File: src/rtl/mealy_1011_detector_pkg.sv
// Shared definitions for the 1011 Mealy sequence detector: state encodings,
// widths, the reference pattern and the transition/match helpers.
package mealy_1011_detector_pkg;

    localparam int unsigned STATE_W = 2;
    localparam int unsigned PAT_W   = 4;

    // Pattern being detected, kept here so reference models share one copy.
    localparam logic [PAT_W-1:0] PATTERN = 4'b1011;

    // Each state names the longest prefix of PATTERN seen so far.
    typedef enum logic [STATE_W-1:0] {
        S0 = 2'b00,  // no prefix
        S1 = 2'b01,  // "1"
        S2 = 2'b10,  // "10"
        S3 = 2'b11   // "101"
    } state_t;

    // Next state after consuming one qualified bit (overlap-preserving).
    function automatic state_t next_state(input state_t cur, input logic bit_in);
        state_t nxt;
        nxt = S0;
        unique case (cur)
            S0: nxt = bit_in ? S1 : S0;
            S1: nxt = bit_in ? S1 : S2;
            S2: nxt = bit_in ? S3 : S0;
            S3: nxt = bit_in ? S1 : S2;
        endcase
        return nxt;
    endfunction

    // A full match completes when "101" is followed by a 1.
    function automatic logic is_match(input state_t cur, input logic bit_in);
        return (cur == S3) && bit_in;
    endfunction

endpackage : mealy_1011_detector_pkg

File: src/rtl/mealy_1011_detector_state_reg.sv
// 2-bit FSM state register: asynchronous active-high reset to S0,
// synchronous load of the next state when load is high.
module mealy_1011_detector_state_reg
    import mealy_1011_detector_pkg::*;
(
    input  logic   clk,
    input  logic   reset,
    input  logic   load,
    input  state_t d,
    output state_t q
);

    // Hold the current state unless a new one is loaded.
    always_ff @(posedge clk or posedge reset) begin
        if (reset) begin
            q <= S0;
        end else if (load) begin
            q <= d;
        end
    end

endmodule : mealy_1011_detector_state_reg

File: src/rtl/mealy_1011_detector.sv
// Serial Mealy detector for the pattern 1011 with overlap.
// detect is combinational in the cycle of the completing bit; detect_q is its
// registered copy. Optional saturating detection counter with sticky overflow
// is built when the macro DETECT_COUNTER_EN is defined.
module mealy_1011_detector
    import mealy_1011_detector_pkg::*;
#(
    parameter int unsigned CNT_W = 8
) (
    input  logic               clk,
    input  logic               reset,
    input  logic               din,
    input  logic               din_valid,
    input  logic               clear,
    output logic               detect,
    output logic               detect_q,
    output logic [STATE_W-1:0] state_o
`ifdef DETECT_COUNTER_EN
    ,
    output logic [CNT_W-1:0]   det_count,
    output logic               overflow
`endif
);

    state_t state;
    state_t state_nxt;
    logic   state_load;

    // Next-state and Mealy output; clear takes priority over a valid bit.
    always_comb begin
        state_nxt  = state;
        state_load = 1'b0;
        detect     = 1'b0;
        if (clear) begin
            state_nxt  = S0;
            state_load = 1'b1;
        end else if (din_valid) begin
            state_nxt  = next_state(state, din);
            state_load = 1'b1;
            detect     = is_match(state, din);
        end
    end

    mealy_1011_detector_state_reg u_state_reg (
        .clk   (clk),
        .reset (reset),
        .load  (state_load),
        .d     (state_nxt),
        .q     (state)
    );

    assign state_o = state;

    // One-cycle delayed copy of detect.
    always_ff @(posedge clk or posedge reset) begin
        if (reset) begin
            detect_q <= 1'b0;
        end else begin
            detect_q <= detect;
        end
    end

`ifdef DETECT_COUNTER_EN
    localparam logic [CNT_W-1:0] CNT_MAX = {CNT_W{1'b1}};

    // Saturating detection count; the would-be wrapping edge sets overflow.
    always_ff @(posedge clk or posedge reset) begin
        if (reset) begin
            det_count <= '0;
            overflow  <= 1'b0;
        end else if (clear) begin
            det_count <= '0;
            overflow  <= 1'b0;
        end else if (detect) begin
            if (det_count == CNT_MAX) begin
                overflow <= 1'b1;
            end else begin
                det_count <= det_count + CNT_W'(1);
            end
        end
    end
`else
    // CNT_W only sizes the counter; without it the parameter has no role.
    logic unused_cnt_w;
    assign unused_cnt_w = (CNT_W > 1);
`endif

endmodule : mealy_1011_detector

File: config.mk
export PLATFORM = asap7
export DESIGN_NAME = mealy_1011_detector
export DESIGN_NICKNAME = d
export VERILOG_FILES = /design/src/rtl/mealy_1011_detector_pkg.sv /design/src/rtl/mealy_1011_detector_state_reg.sv /design/src/rtl/mealy_1011_detector.sv
export SDC_FILE = /design/constraint.sdc
export NUM_CORES = 1
export LEC_CHECK = 0
export BUFFER_PORTS_ARGS = -buffer_cell BUFx3_ASAP7_75t_R
export CORE_AREA = 1 1 5.1 5.3
export CORNER = BC
export DETAILED_ROUTE_END_ITERATION = 8
export DIE_AREA = 0 0 6.1 6.3
export GPL_TIMING_DRIVEN = 0
export PLACE_DENSITY = 0.32
export SLEW_MARGIN = 25
export SYNTH_ARGS = -nofsm -noshare
export SYNTH_HDL_FRONTEND = slang
export SYNTH_SLANG_ARGS = --single-unit
export TNS_END_PERCENT = 100
File: constraint.sdc
# times in ps, capacitances in fF
create_clock -name clk -period 124 [get_ports clk]
set_clock_uncertainty 15 [all_clocks]
set_input_delay 18.6 -clock clk [delete_from_list [all_inputs] [get_ports clk]]
set_output_delay 18.6 -clock clk [all_outputs]
set_load 5 [all_outputs]
Word-level counts from Yosys, hierarchy flattened:

Cells that the tools add are included.

* equality and inequality tests: 3
* muxes and demuxes: 10
* reductions and logical operators: 5

Operators by type and width (count)
* $mux 2: 4
* $pmux 2 s3: 1
* $mux 1: 5
* $eq 2x2->1 const B: 2
* $eq 2x1->1 const B: 1
* $logic_not 2->1: 1
* $reduce_and 2->1: 1
* $reduce_bool 2->1: 1
* $reduce_or 2->1: 1
* $logic_and 1x1->1: 1

* register bits: 3
* input port bits: 5
* output and inout bits: 4
* word-level logic and storage cells: 20

Depth between registers and ports, before layout:

Gate-level depths: netlist of the first run.

* depth after elaboration: 5
* depth in mapped cells: 3
* depth with buffers taken out: 3

Cells and area by module:

Synthesis of the first run repeated with hierarchy kept, for this count alone.

* cell total of the unflattened synthesis: 28
* area, all modules: 3.076 µm²

By module, submodules not included
* mealy_1011_detector: instances 1, cells each 16, area an instance 1.648 µm², sequential area each 0.379 µm²
* mealy_1011_detector_state_reg: instances 1, cells each 12, area an instance 1.429 µm², sequential area each 0.758 µm²

Least setup slack after synthesis of the first run:

No wires, ideal clock.

* kind: reg-to-output
* start point: reg u_state_reg.q[0]
* end point: out detect
* arrival time: 108.4 ps
* required time: 90.4 ps
* path slack: -18.0 ps
* cell stages (with the launch flop): 3
* path buffers: 0
* path through: DFFASRHQNx1 -> INVx1 -> AND4x2

* cells in the longest elaborated chain, start to end: 4

RTL lines
* start, declared: RTL line mealy_1011_detector_state_reg.sv:10 `output state_t q`
* start signal, assigned: RTL line mealy_1011_detector_state_reg.sv:16 `q <= S0;`
* start signal, assigned: RTL line mealy_1011_detector_state_reg.sv:18 `q <= d;`
* $eq 2x2->1: RTL line mealy_1011_detector_pkg.sv:34 `return (cur == S3) && bit_in;`
* $logic_and 1x1->1: RTL line mealy_1011_detector_pkg.sv:34
* $mux 1: RTL line mealy_1011_detector.sv:37 `end else if (din_valid) begin`
* $mux 1: RTL line mealy_1011_detector.sv:34 `if (clear) begin`
* end, declared: RTL line mealy_1011_detector.sv:15 `output logic detect,`

Every way passes these cells.

Final worst setup path of the first run:

Ends and elaborated chain as after synthesis.

==> flow_metrics.env, run 1 <==
export IMPL_critPathMaxStageDelay_ps=45
export IMPL_yosysWarnings=1
export IMPL_async_flop_share_pct=100
export IMPL_h_tree_depth=1
export IMPL_drc=0
export IMPL_synth_common_cells="INVx1, DFFASRHQNx1, NOR2x1"
export IMPL_root_buffer="BUFx2"
export IMPL_io_pins=9
export IMPL_grt_usage_pct=2.08
export IMPL_ys_ff_latch=3
export IMPL_start_kind="flip-flop"
export IMPL_totalWireLength_um=49
export IMPL_setup_violations=4
export IMPL_slew_violations=0
export IMPL_crit_start="u_state_reg.q[0]$_DFFE_PP0P_"
export IMPL_overflow=0
export IMPL_netlist_top_cells_area="DFFASRHQNx1, INVx1, NOR2x1"
export IMPL_num_rows=15
export IMPL_numCtsBuffers=3
export IMPL_gr_usage_m3_pct=3.09
export IMPL_clock_sinks=3
export IMPL_drive_gt1_share_pct=62.2
export IMPL_ys_seq_area_share_pct=53.1
export IMPL_grt_m4_usage_pct=1.72
export IMPL_r2r_start="u_state_reg.q[0]$_DFFE_PP0P_"
export IMPL_outcome="finished, violations left"
export IMPL_synth_cell_type_count=10
export IMPL_io_buffers=8
export IMPL_yosys_area_top_type_share_pct=53.1
export IMPL_dpl_hpwl_um=37.7
export IMPL_hold_violations=0
export IMPL_cp_max_fo=3
export IMPL_synth_avg_cell_area_um2=0.134
export IMPL_vias=210
export IMPL_nets=43
export IMPL_worstReg2RegEnd="detect_q$_DFF_PP0_"
export IMPL_cts_tree="built"
export IMPL_routedWlPerCell_um=0.731
export IMPL_min_delay_path_class="input pin to flip-flop"
export IMPL_p_per_area_nw_per_um2=22700
export IMPL_route_m4_wl_um=8
export IMPL_diodes=0
export IMPL_period_minus_slack_ps=161
export IMPL_drtPass1Iterations=2
export IMPL_tightest_slew_ps=25.0
export IMPL_grt_pass1_vias=243
export IMPL_vdd_drop_max_mv=3.26
export IMPL_crit_path_cell_trace="INVx2, AND4x2, BUFx6f"
export IMPL_total_power_uw=108
export IMPL_drtIter0Drc=1
export IMPL_worst_slack_ps=-36.5
export IMPL_post_place_ws_ps=-13.2
export IMPL_end_kind="output pin"
export IMPL_worstSetupEndpoint="detect"
export IMPL_synth_area_um2=2.14
export IMPL_drt_m2_wl_um=16
export IMPL_grt_pass1_wl_um=95
export IMPL_r2r_cells=3
export IMPL_path_clk_slew_ps=7
export IMPL_use_m2_pct=3.49
export IMPL_p_leak_uw=0.00221
export IMPL_top_usage_layer="M2"
export IMPL_violations="negative setup slack"
export IMPL_max_freq_mhz=6230
export IMPL_fill_cells=99
export IMPL_die_x_um=6.10
export IMPL_crit_type="flip-flop to output pin"
export IMPL_synth_flop_cell="DFFASRHQNx1"
export IMPL_initial_core_util_pct=13.1
export IMPL_drv_cap=0
export IMPL_clk_latency_ps=25
export IMPL_area_growth_pct=122
export IMPL_crit_buf_inv=2
export IMPL_ant_nets=0
export IMPL_wl_m3_um=20
export IMPL_gp_congestion=0.466
export IMPL_yosys_area_top_type="DFFASRHQNx1"
export IMPL_tns_ps=-53.8
export IMPL_cts_buffer_depth=2
export IMPL_rsz0062_at_grt="true"
export IMPL_multi_input_area_um2=0.714
export IMPL_syn_inst=16
export IMPL_timing_final_crit_share_pct=129
export IMPL_worstPathRequired_ps=90
export IMPL_yosysMostFrequentCell="INVx1"
export IMPL_worstSetupPathDepth=3
export IMPL_crit_family="flip-flops"
export IMPL_seq_area_um2=1.14
export IMPL_cp_slowest_cell="DFFASRHQNx1"
export IMPL_slew_headroom_pct=92.2
export IMPL_hold_ws_ps=0.546
export IMPL_die_h_um=6.30
export IMPL_core_area_um2=16.4
export IMPL_vias_per_cell=3.13
export IMPL_grt_max_degree=5
export IMPL_hold_start="clear"
export IMPL_dieArea_um2=38.4
export IMPL_cp_arrival_ps=127
export IMPL_r2r_slack_ps=-5
layout by cell type (no fill, tap or decap):
cell type / count
AO21x1: 1
OA21x2: 1
AO32x1: 1
BUFx2: 9
DFFASRHQNx1: 3
TIEHIx1: 3
INVx2: 1
AOI21x1: 1
BUFx3: 8
AND4x2: 1
INVx1: 3
BUFx6f: 2
INVx3: 1
NOR2x1: 2
kinds of logic after synthesis:
kind of cell / after synthesis / synth area share (%)
AOI/OAI and AO/OA: 4 / 19.7
buffers and inverters: 5 / 11.6
and+or+nand+nor: 3 / 13.6
other: 1 / 2.04
DFF: 3 / 53.1
tightest hold or removal path: stages:
cell,delay (ps)
BUFx3,11
NOR2x1,7
AO32x1,15
repair_timing:
action | 4_1_cts | 5_1_grt
resized for setup | 2 | 2
pin swaps | 2 | 3
setup buffers | 2 | 0
hold buffers | 5 | 0
endpoints found under the hold margin | 5 | 0
setup endpoints to repair | 3 | 5
worst min-delay path by stage:
stage	endpoint	cells after the start
finish	u_state_reg.q[1]$_DFFE_PP0P_	3
global route	u_state_reg.q[1]$_DFFE_PP0P_	3
CTS	u_state_reg.q[1]$_DFFE_PP0P_	3
detailed placement	detect_q$_DFF_PP0_	2
global placement	u_state_reg.q[1]$_DFFE_PP0P_	2
floorplan	detect_q$_DFF_PP0_	1
flip-flops by register name, summed over array words and instances, names as in the netlist:
register	cells
detect_q	1
u_state_reg.q	2
metrics by stage:
step / instances / util, % / cell area [µm²]
5_1_grt: 67 / 29.1 / 4.77
4_1_cts: 67 / 28.7 / 4.71
6_report: 67 / 29.1 / 4.77
2_1_floorplan: 18 / - / 2.25
3_5_place_dp: 56 / 23.3 / 3.82
3_3_place_gp: 56 / 23.3 / 3.82
metal layers:
| metal | vias up | share of wire [%] |
|---|---|---|
| M7 | - | 0 |
| M6 | 0 | 0 |
| M5 | 0 | 6.1 |
| M4 | 5 | 16 |
| M3 | 14 | 41 |
| M2 | 103 | 33 |
| M1 | 88 | - |
report_power, final:
part	internal (µW)	switching (µW)	total [µW]
sequential	23.8	1.05	24.8
clock	42.0	18.3	60.3
combinational	12.1	10.7	22.9
layout make-up:
type / count / share of cell area (%)
Clock buffer: 4 / 6.12
Inverter: 5 / 5.50
Multi-Input combinational cell: 7 / 15.0
Sequential cell: 3 / 23.9
Tap cell: 30 / 18.3
Tie cell: 3 / 2.75
Timing Repair Buffer: 15 / 28.4
Power figures use the tool's default switching activity.
==> run 2: changes to the inputs <==
--- a/config.mk
+++ b/config.mk
@@ -11,7 +11,9 @@
 export DETAILED_ROUTE_END_ITERATION = 8
 export DIE_AREA = 0 0 6.1 6.3
 export GPL_TIMING_DRIVEN = 0
+export HOLD_SLACK_MARGIN = 2.0
 export PLACE_DENSITY = 0.32
+export RECOVER_POWER = 25
 export SLEW_MARGIN = 25
 export SYNTH_ARGS = -nofsm -noshare
 export SYNTH_HDL_FRONTEND = slang
==> run 2 against run 1 <==
The flow still finishes with violations (negative setup slack). Register-to-register slack about the same. First-iteration DRC count unchanged. Combinational power up 5%. Hold slack about the same.
==> flow_metrics.env, run 2 (synthesis results as in run 1) <==
export IMPL_clock_sinks=3
export IMPL_cts_tree="built"
export IMPL_grt_pass1_wl_um=96
export IMPL_top_regs="u_state_reg.q (2), detect_q (1)"
export IMPL_num_rows=15
export IMPL_path_clk_slew_ps=7
export IMPL_start_kind="flip-flop"
export IMPL_max_freq_mhz=6230
export IMPL_diodes=0
export IMPL_slew_headroom_pct=92.2
export IMPL_period_minus_slack_ps=161
export IMPL_totalWireLength_um=50
export IMPL_layout_commonest_cell="BUFx2"
export IMPL_root_buffer="BUFx2"
export IMPL_cp_slowest_cell="DFFASRHQNx1"
export IMPL_vias_per_cell=3.14
export IMPL_outcome="finished, violations left"
export IMPL_core_area_um2=16.4
export IMPL_power_internal_uw=78.8
export IMPL_drive_gt1_share_pct=64.1
export IMPL_fill_cells=99
export IMPL_critPathMaxStageDelay_ps=45
export IMPL_io_pins=9
export IMPL_clock_power_share_pct=55.3
export IMPL_cp_max_fo=3
export IMPL_die_h_um=6.30
export IMPL_drc=0
export IMPL_overflow=0
export IMPL_grt_pass1_vias=250
export IMPL_h_tree_depth=1
export IMPL_rsz0062_at_grt="true"
export IMPL_tightest_slew_ps=25.0
export IMPL_final_cell_mix="BUFx2, BUFx3, INVx1, DFFASRHQNx1, TIEHIx1"
export IMPL_cp_arrival_ps=127
export IMPL_timing_final_crit_share_pct=129
export IMPL_switchingPower_uw=30.4
export IMPL_grt_max_degree=5
export IMPL_hold_ws_ps=0.545
export IMPL_dieArea_um2=38.4
export IMPL_total_power_uw=109
export IMPL_ant_nets=0
export IMPL_area_growth_pct=129
export IMPL_slew_violations=0
export IMPL_numCtsBuffers=3
export IMPL_violations="negative setup slack"
export IMPL_worst_slack_ps=-36.5
export IMPL_cts_buffer_depth=2
export IMPL_initial_core_util_pct=13.1
export IMPL_die_x_um=6.10
export IMPL_drv_cap=0
export IMPL_largest_reg_flops=2
export IMPL_p_seq_share_pct=22.8
export IMPL_regMostFlops="u_state_reg.q"
export IMPL_io_buffers=8
export IMPL_vdd_drop_max_mv=3.35
export IMPL_switching_share_pct=27.9
export IMPL_setup_violations=4
export IMPL_drtPass1Iterations=2
export IMPL_end_kind="output pin"
export IMPL_hold_violations=0
export IMPL_min_delay_path_class="input pin to flip-flop"
export IMPL_grt_usage_pct=2.08
export IMPL_nets=45
export IMPL_final_core_util_pct=29.9
export IMPL_tns_ps=-53.8
export IMPL_gp_congestion=0.466
export IMPL_crit_path_cell_trace="INVx2, AND4x2, BUFx6f"
export IMPL_vias=217
export IMPL_combPwrFrac_pct=22.0
export IMPL_dpl_hpwl_um=37.7
export IMPL_clk_latency_ps=25
export IMPL_p_leak_uw=0.00228
export IMPL_p_per_area_nw_per_um2=22300
export IMPL_crit_type="flip-flop to output pin"
export IMPL_routedWlPerCell_um=0.725
export IMPL_drtIter0Drc=1
export IMPL_worstPathRequired_ps=90
==> run 2: routing by layer <==
layer  wire (µm)  part of all wire (%)  up-vias  global-route usage (%)
M1             -                     -       92                       -
M2            17                    34      106                    3.49
M3            20                    40       14                    3.09
M4             8                    16        5                    1.72
M5             3                   6.0        0                    2.29
M6             0                     0        0                       0
M7             0                     0        -                       0
==> run 2: power by group through the flow <==
| stage | registers, µW | logic, µW | clock network [µW] |
|---|---|---|---|
| 2_1_floorplan | 25.3 | 8.54 | 0 |
| 3_3_place_gp | 25.5 | 16.6 | 0 |
| 3_5_place_dp | 25.5 | 16.7 | 0 |
| 4_1_cts | 24.9 | 23.2 | 61.6 |
| 5_1_grt | 24.9 | 25.0 | 63.0 |
| 6_report | 24.8 | 24.0 | 60.3 |
==> run 2: area by class of cell <==
| class | instances | area [µm²] | area share, % |
|---|---|---|---|
| Timing Repair Buffer | 17 | 1.49 | 30.4 |
| Sequential cell | 3 | 1.14 | 23.2 |
| Tap cell | 30 | 0.875 | 17.9 |
| Multi-Input combinational cell | 7 | 0.714 | 14.6 |
| Clock buffer | 4 | 0.292 | 5.95 |
| Inverter | 5 | 0.262 | 5.36 |
| Tie cell | 3 | 0.131 | 2.68 |
==> run 2: worst paths after layout <==
| kind | start | to | slack [ps] | depth (start not counted) |
|---|---|---|---|---|
| max in group asynchronous | reset | detect_q$_DFF_PP0_ | 55 | 6 |
| worst min register to register | u_state_reg.q[1]$_DFFE_PP0P_ | u_state_reg.q[1]$_DFFE_PP0P_ | 42 | 2 |
| worst max register to register | u_state_reg.q[0]$_DFFE_PP0P_ | detect_q$_DFF_PP0_ | -5 | 3 |
| worst max-delay path | u_state_reg.q[0]$_DFFE_PP0P_ | detect | -37 | 3 |
| min in group asynchronous | reset | u_state_reg.q[0]$_DFFE_PP0P_ | 12 | 5 |
| worst min-delay path | clear | u_state_reg.q[1]$_DFFE_PP0P_ | 0.5 | 3 |
==> run 2: what timing repair did <==
| action | in CTS | in global routing |
|---|---|---|
| endpoints found under the setup margin | 3 | 5 |
| hold endpoints to repair | 5 | 0 |
| setup buffers | 2 | 0 |
| hold buffers | 7 | 0 |
| pin swaps | 2 | 3 |
| resized for setup | 2 | 2 |
| gates cloned | 0 | 0 |
==> run 2: critical path, delay by kind of cell (launching register included) <==
| kind | cells | cell delay [ps] |
|---|---|---|
| AND/OR/NAND/NOR | 1 | 29 |
| buffers and inverters | 2 | 27 |
| flip-flops | 1 | 45 |
==> run 2: through the flow <==
stage	cell area [µm²]	std cells	worst slack, ps
global route	4.90	69	-39.9
detailed placement	3.82	56	-13.2
CTS	4.86	69	-35.4
global placement	3.82	56	-13.3
finish	4.90	69	-36.5
floorplan	2.25	18	-10.7
==> run 3: changes to the inputs <==
--- a/config.mk
+++ b/config.mk
@@ -10,10 +10,10 @@
 export CORNER = BC
 export DETAILED_ROUTE_END_ITERATION = 8
 export DIE_AREA = 0 0 6.1 6.3
-export GPL_TIMING_DRIVEN = 0
 export HOLD_SLACK_MARGIN = 2.0
 export PLACE_DENSITY = 0.32
 export RECOVER_POWER = 25
+export SKIP_CTS_REPAIR_TIMING = 1
 export SLEW_MARGIN = 25
 export SYNTH_ARGS = -nofsm -noshare
 export SYNTH_HDL_FRONTEND = slang
==> constraint.sdc (replaced) <==
# times in ps, capacitances in fF
create_clock -name clk -period 124 [get_ports clk]
set_clock_uncertainty 15 [all_clocks]
set_input_delay 24.8 -clock clk [delete_from_list [all_inputs] [get_ports clk]]
set_output_delay 24.8 -clock clk [all_outputs]
set_load 5 [all_outputs]
==> run 3 against run 2 <==
The flow still finishes with violations (negative setup slack). Sequential cell count is the same. Setup slack worse by 3.9 ps. Final cell count down 1.4%. Sequential power about the same. Critical path type unchanged. Critical endpoint unchanged.
==> flow_metrics.env, run 3 (synthesis results as in run 1) <==
export IMPL_outcome="finished, violations left"
export IMPL_violations="negative setup slack"
export IMPL_start_kind="flip-flop"
export IMPL_stdcell_area_um2=4.88
export IMPL_crit_path_cell_trace="NOR2x1, AND4x2, BUFx6f"
export IMPL_numCtsBuffers=3
export IMPL_vias=213
export IMPL_timing_final_crit_share_pct=133
export IMPL_nets=44
export IMPL_worstPathRequired_ps=84
export IMPL_path_clk_slew_ps=7
export IMPL_cp_slowest_cell="DFFASRHQNx1"
export IMPL_tightest_slew_ps=25.1
export IMPL_rsz0062_at_grt="true"
export IMPL_hold_violations=0
export IMPL_grt_max_degree=4
export IMPL_ant_nets=0
export IMPL_drv_cap=0
export IMPL_hold_ws_ps=6.70
export IMPL_core_area_um2=16.4
export IMPL_end_kind="output pin"
export IMPL_cts_tree="built"
export IMPL_place_area_um2=4.26
export IMPL_io_buffers=8
export IMPL_p_leak_uw=0.00233
export IMPL_grt_usage_pct=2.04
export IMPL_h_tree_depth=1
export IMPL_max_freq_mhz=6080
export IMPL_routedWlPerCell_um=0.735
export IMPL_io_pins=9
export IMPL_cp_arrival_ps=125
export IMPL_die_x_um=6.10
export IMPL_num_rows=15
export IMPL_diodes=0
export IMPL_drc=0
export IMPL_p_per_area_nw_per_um2=22400
export IMPL_drive_gt1_share_pct=63.2
export IMPL_seq_area_um2=1.14
export IMPL_multi_input_area_um2=0.714
export IMPL_drtIter0Drc=0
export IMPL_post_place_ws_ps=-15.4
export IMPL_grt_pass1_wl_um=87
export IMPL_critPathMaxStageDelay_ps=43
export IMPL_crit_family="flip-flops"
export IMPL_cp_max_fo=2
export IMPL_initial_core_util_pct=13.1
export IMPL_final_cell_mix="BUFx3, BUFx2, INVx1, DFFASRHQNx1, TIEHIx1"
export IMPL_total_power_uw=109
export IMPL_top_regs="u_state_reg.q (2), detect_q (1)"
export IMPL_min_delay_path_class="input pin to flip-flop"
export IMPL_slew_violations=0
export IMPL_clock_sinks=3
export IMPL_area_growth_pct=128
export IMPL_setup_violations=5
export IMPL_totalWireLength_um=50
export IMPL_period_minus_slack_ps=164
export IMPL_clk_latency_ps=25
export IMPL_grt_pass1_vias=220
export IMPL_dieArea_um2=38.4
export IMPL_drtPass1Iterations=1
export IMPL_crit_buf_inv=1
export IMPL_cts_buffer_depth=2
export IMPL_die_h_um=6.30
export IMPL_layout_commonest_cell="BUFx3"
export IMPL_vdd_drop_max_mv=2.51
export IMPL_crit_type="flip-flop to output pin"
export IMPL_gp_congestion=0.458
export IMPL_vias_per_cell=3.13
export IMPL_regMostFlops="u_state_reg.q"
export IMPL_largest_reg_flops=2
export IMPL_dpl_hpwl_um=44
export IMPL_slew_headroom_pct=92.2
export IMPL_root_buffer="BUFx2"
export IMPL_worst_slack_ps=-40.5
export IMPL_fill_cells=93
export IMPL_overflow=0
run 3: area by class of cell:
cell class / instances / area share (%)
timing repair buffer: 16 / 30.1
sequential: 3 / 23.3
tap: 30 / 17.9
multi-input combinational: 7 / 14.6
clock buffer: 4 / 5.97
inverter: 5 / 5.37
tie: 3 / 2.69
run 3: worst paths after layout:
check                                                   from                           end  slack (ps)  cells past startpoint
worst max-delay path            u_state_reg.q[1]$_DFFE_PP0P_                        detect         -40                      3
worst min-delay path                                   clear  u_state_reg.q[1]$_DFFE_PP0P_           7                      3
worst max register to register  u_state_reg.q[1]$_DFFE_PP0P_            detect_q$_DFF_PP0_          -3                      3
worst min register to register  u_state_reg.q[1]$_DFFE_PP0P_  u_state_reg.q[1]$_DFFE_PP0P_          38                      2
max in group asynchronous                              reset  u_state_reg.q[0]$_DFFE_PP0P_          74                      4
min in group asynchronous                              reset  u_state_reg.q[1]$_DFFE_PP0P_          10                      4
run 3: per-stage QoR:
stage,util [%],std cells,TNS (ps)
6_report,29.8,68,-78.3
2_1_floorplan,-,18,-25.7
5_1_grt,29.8,68,-98.1
4_1_cts,27.7,65,-82.3
3_3_place_gp,26.0,61,-16.3
3_5_place_dp,26.0,61,-15.4
run 3: layer usage:
metal,routed length (µm),up-vias,part of all wire (%),track usage [%]
M1,-,90,-,-
M2,15,102,30,3.08
M3,20,14,40,2.85
M4,9,7,18,1.95
M5,4,0,8.0,2.61
M6,0,0,0,0
M7,0,-,0,0
run 3: worst reg2reg max path, delay by kind of cell (launching register included):
kind                   cells  stage delay, ps
buffers and inverters      1              14
DFF                        1              43
and+or+nand+nor            2              41
run 3: where the power goes:
group	internal [µW]	leakage (µW)	switching, µW
clock network	42.0	0.000174	17.9
logic	13.7	0.00184	11.0
registers	23.8	0.000310	1.04
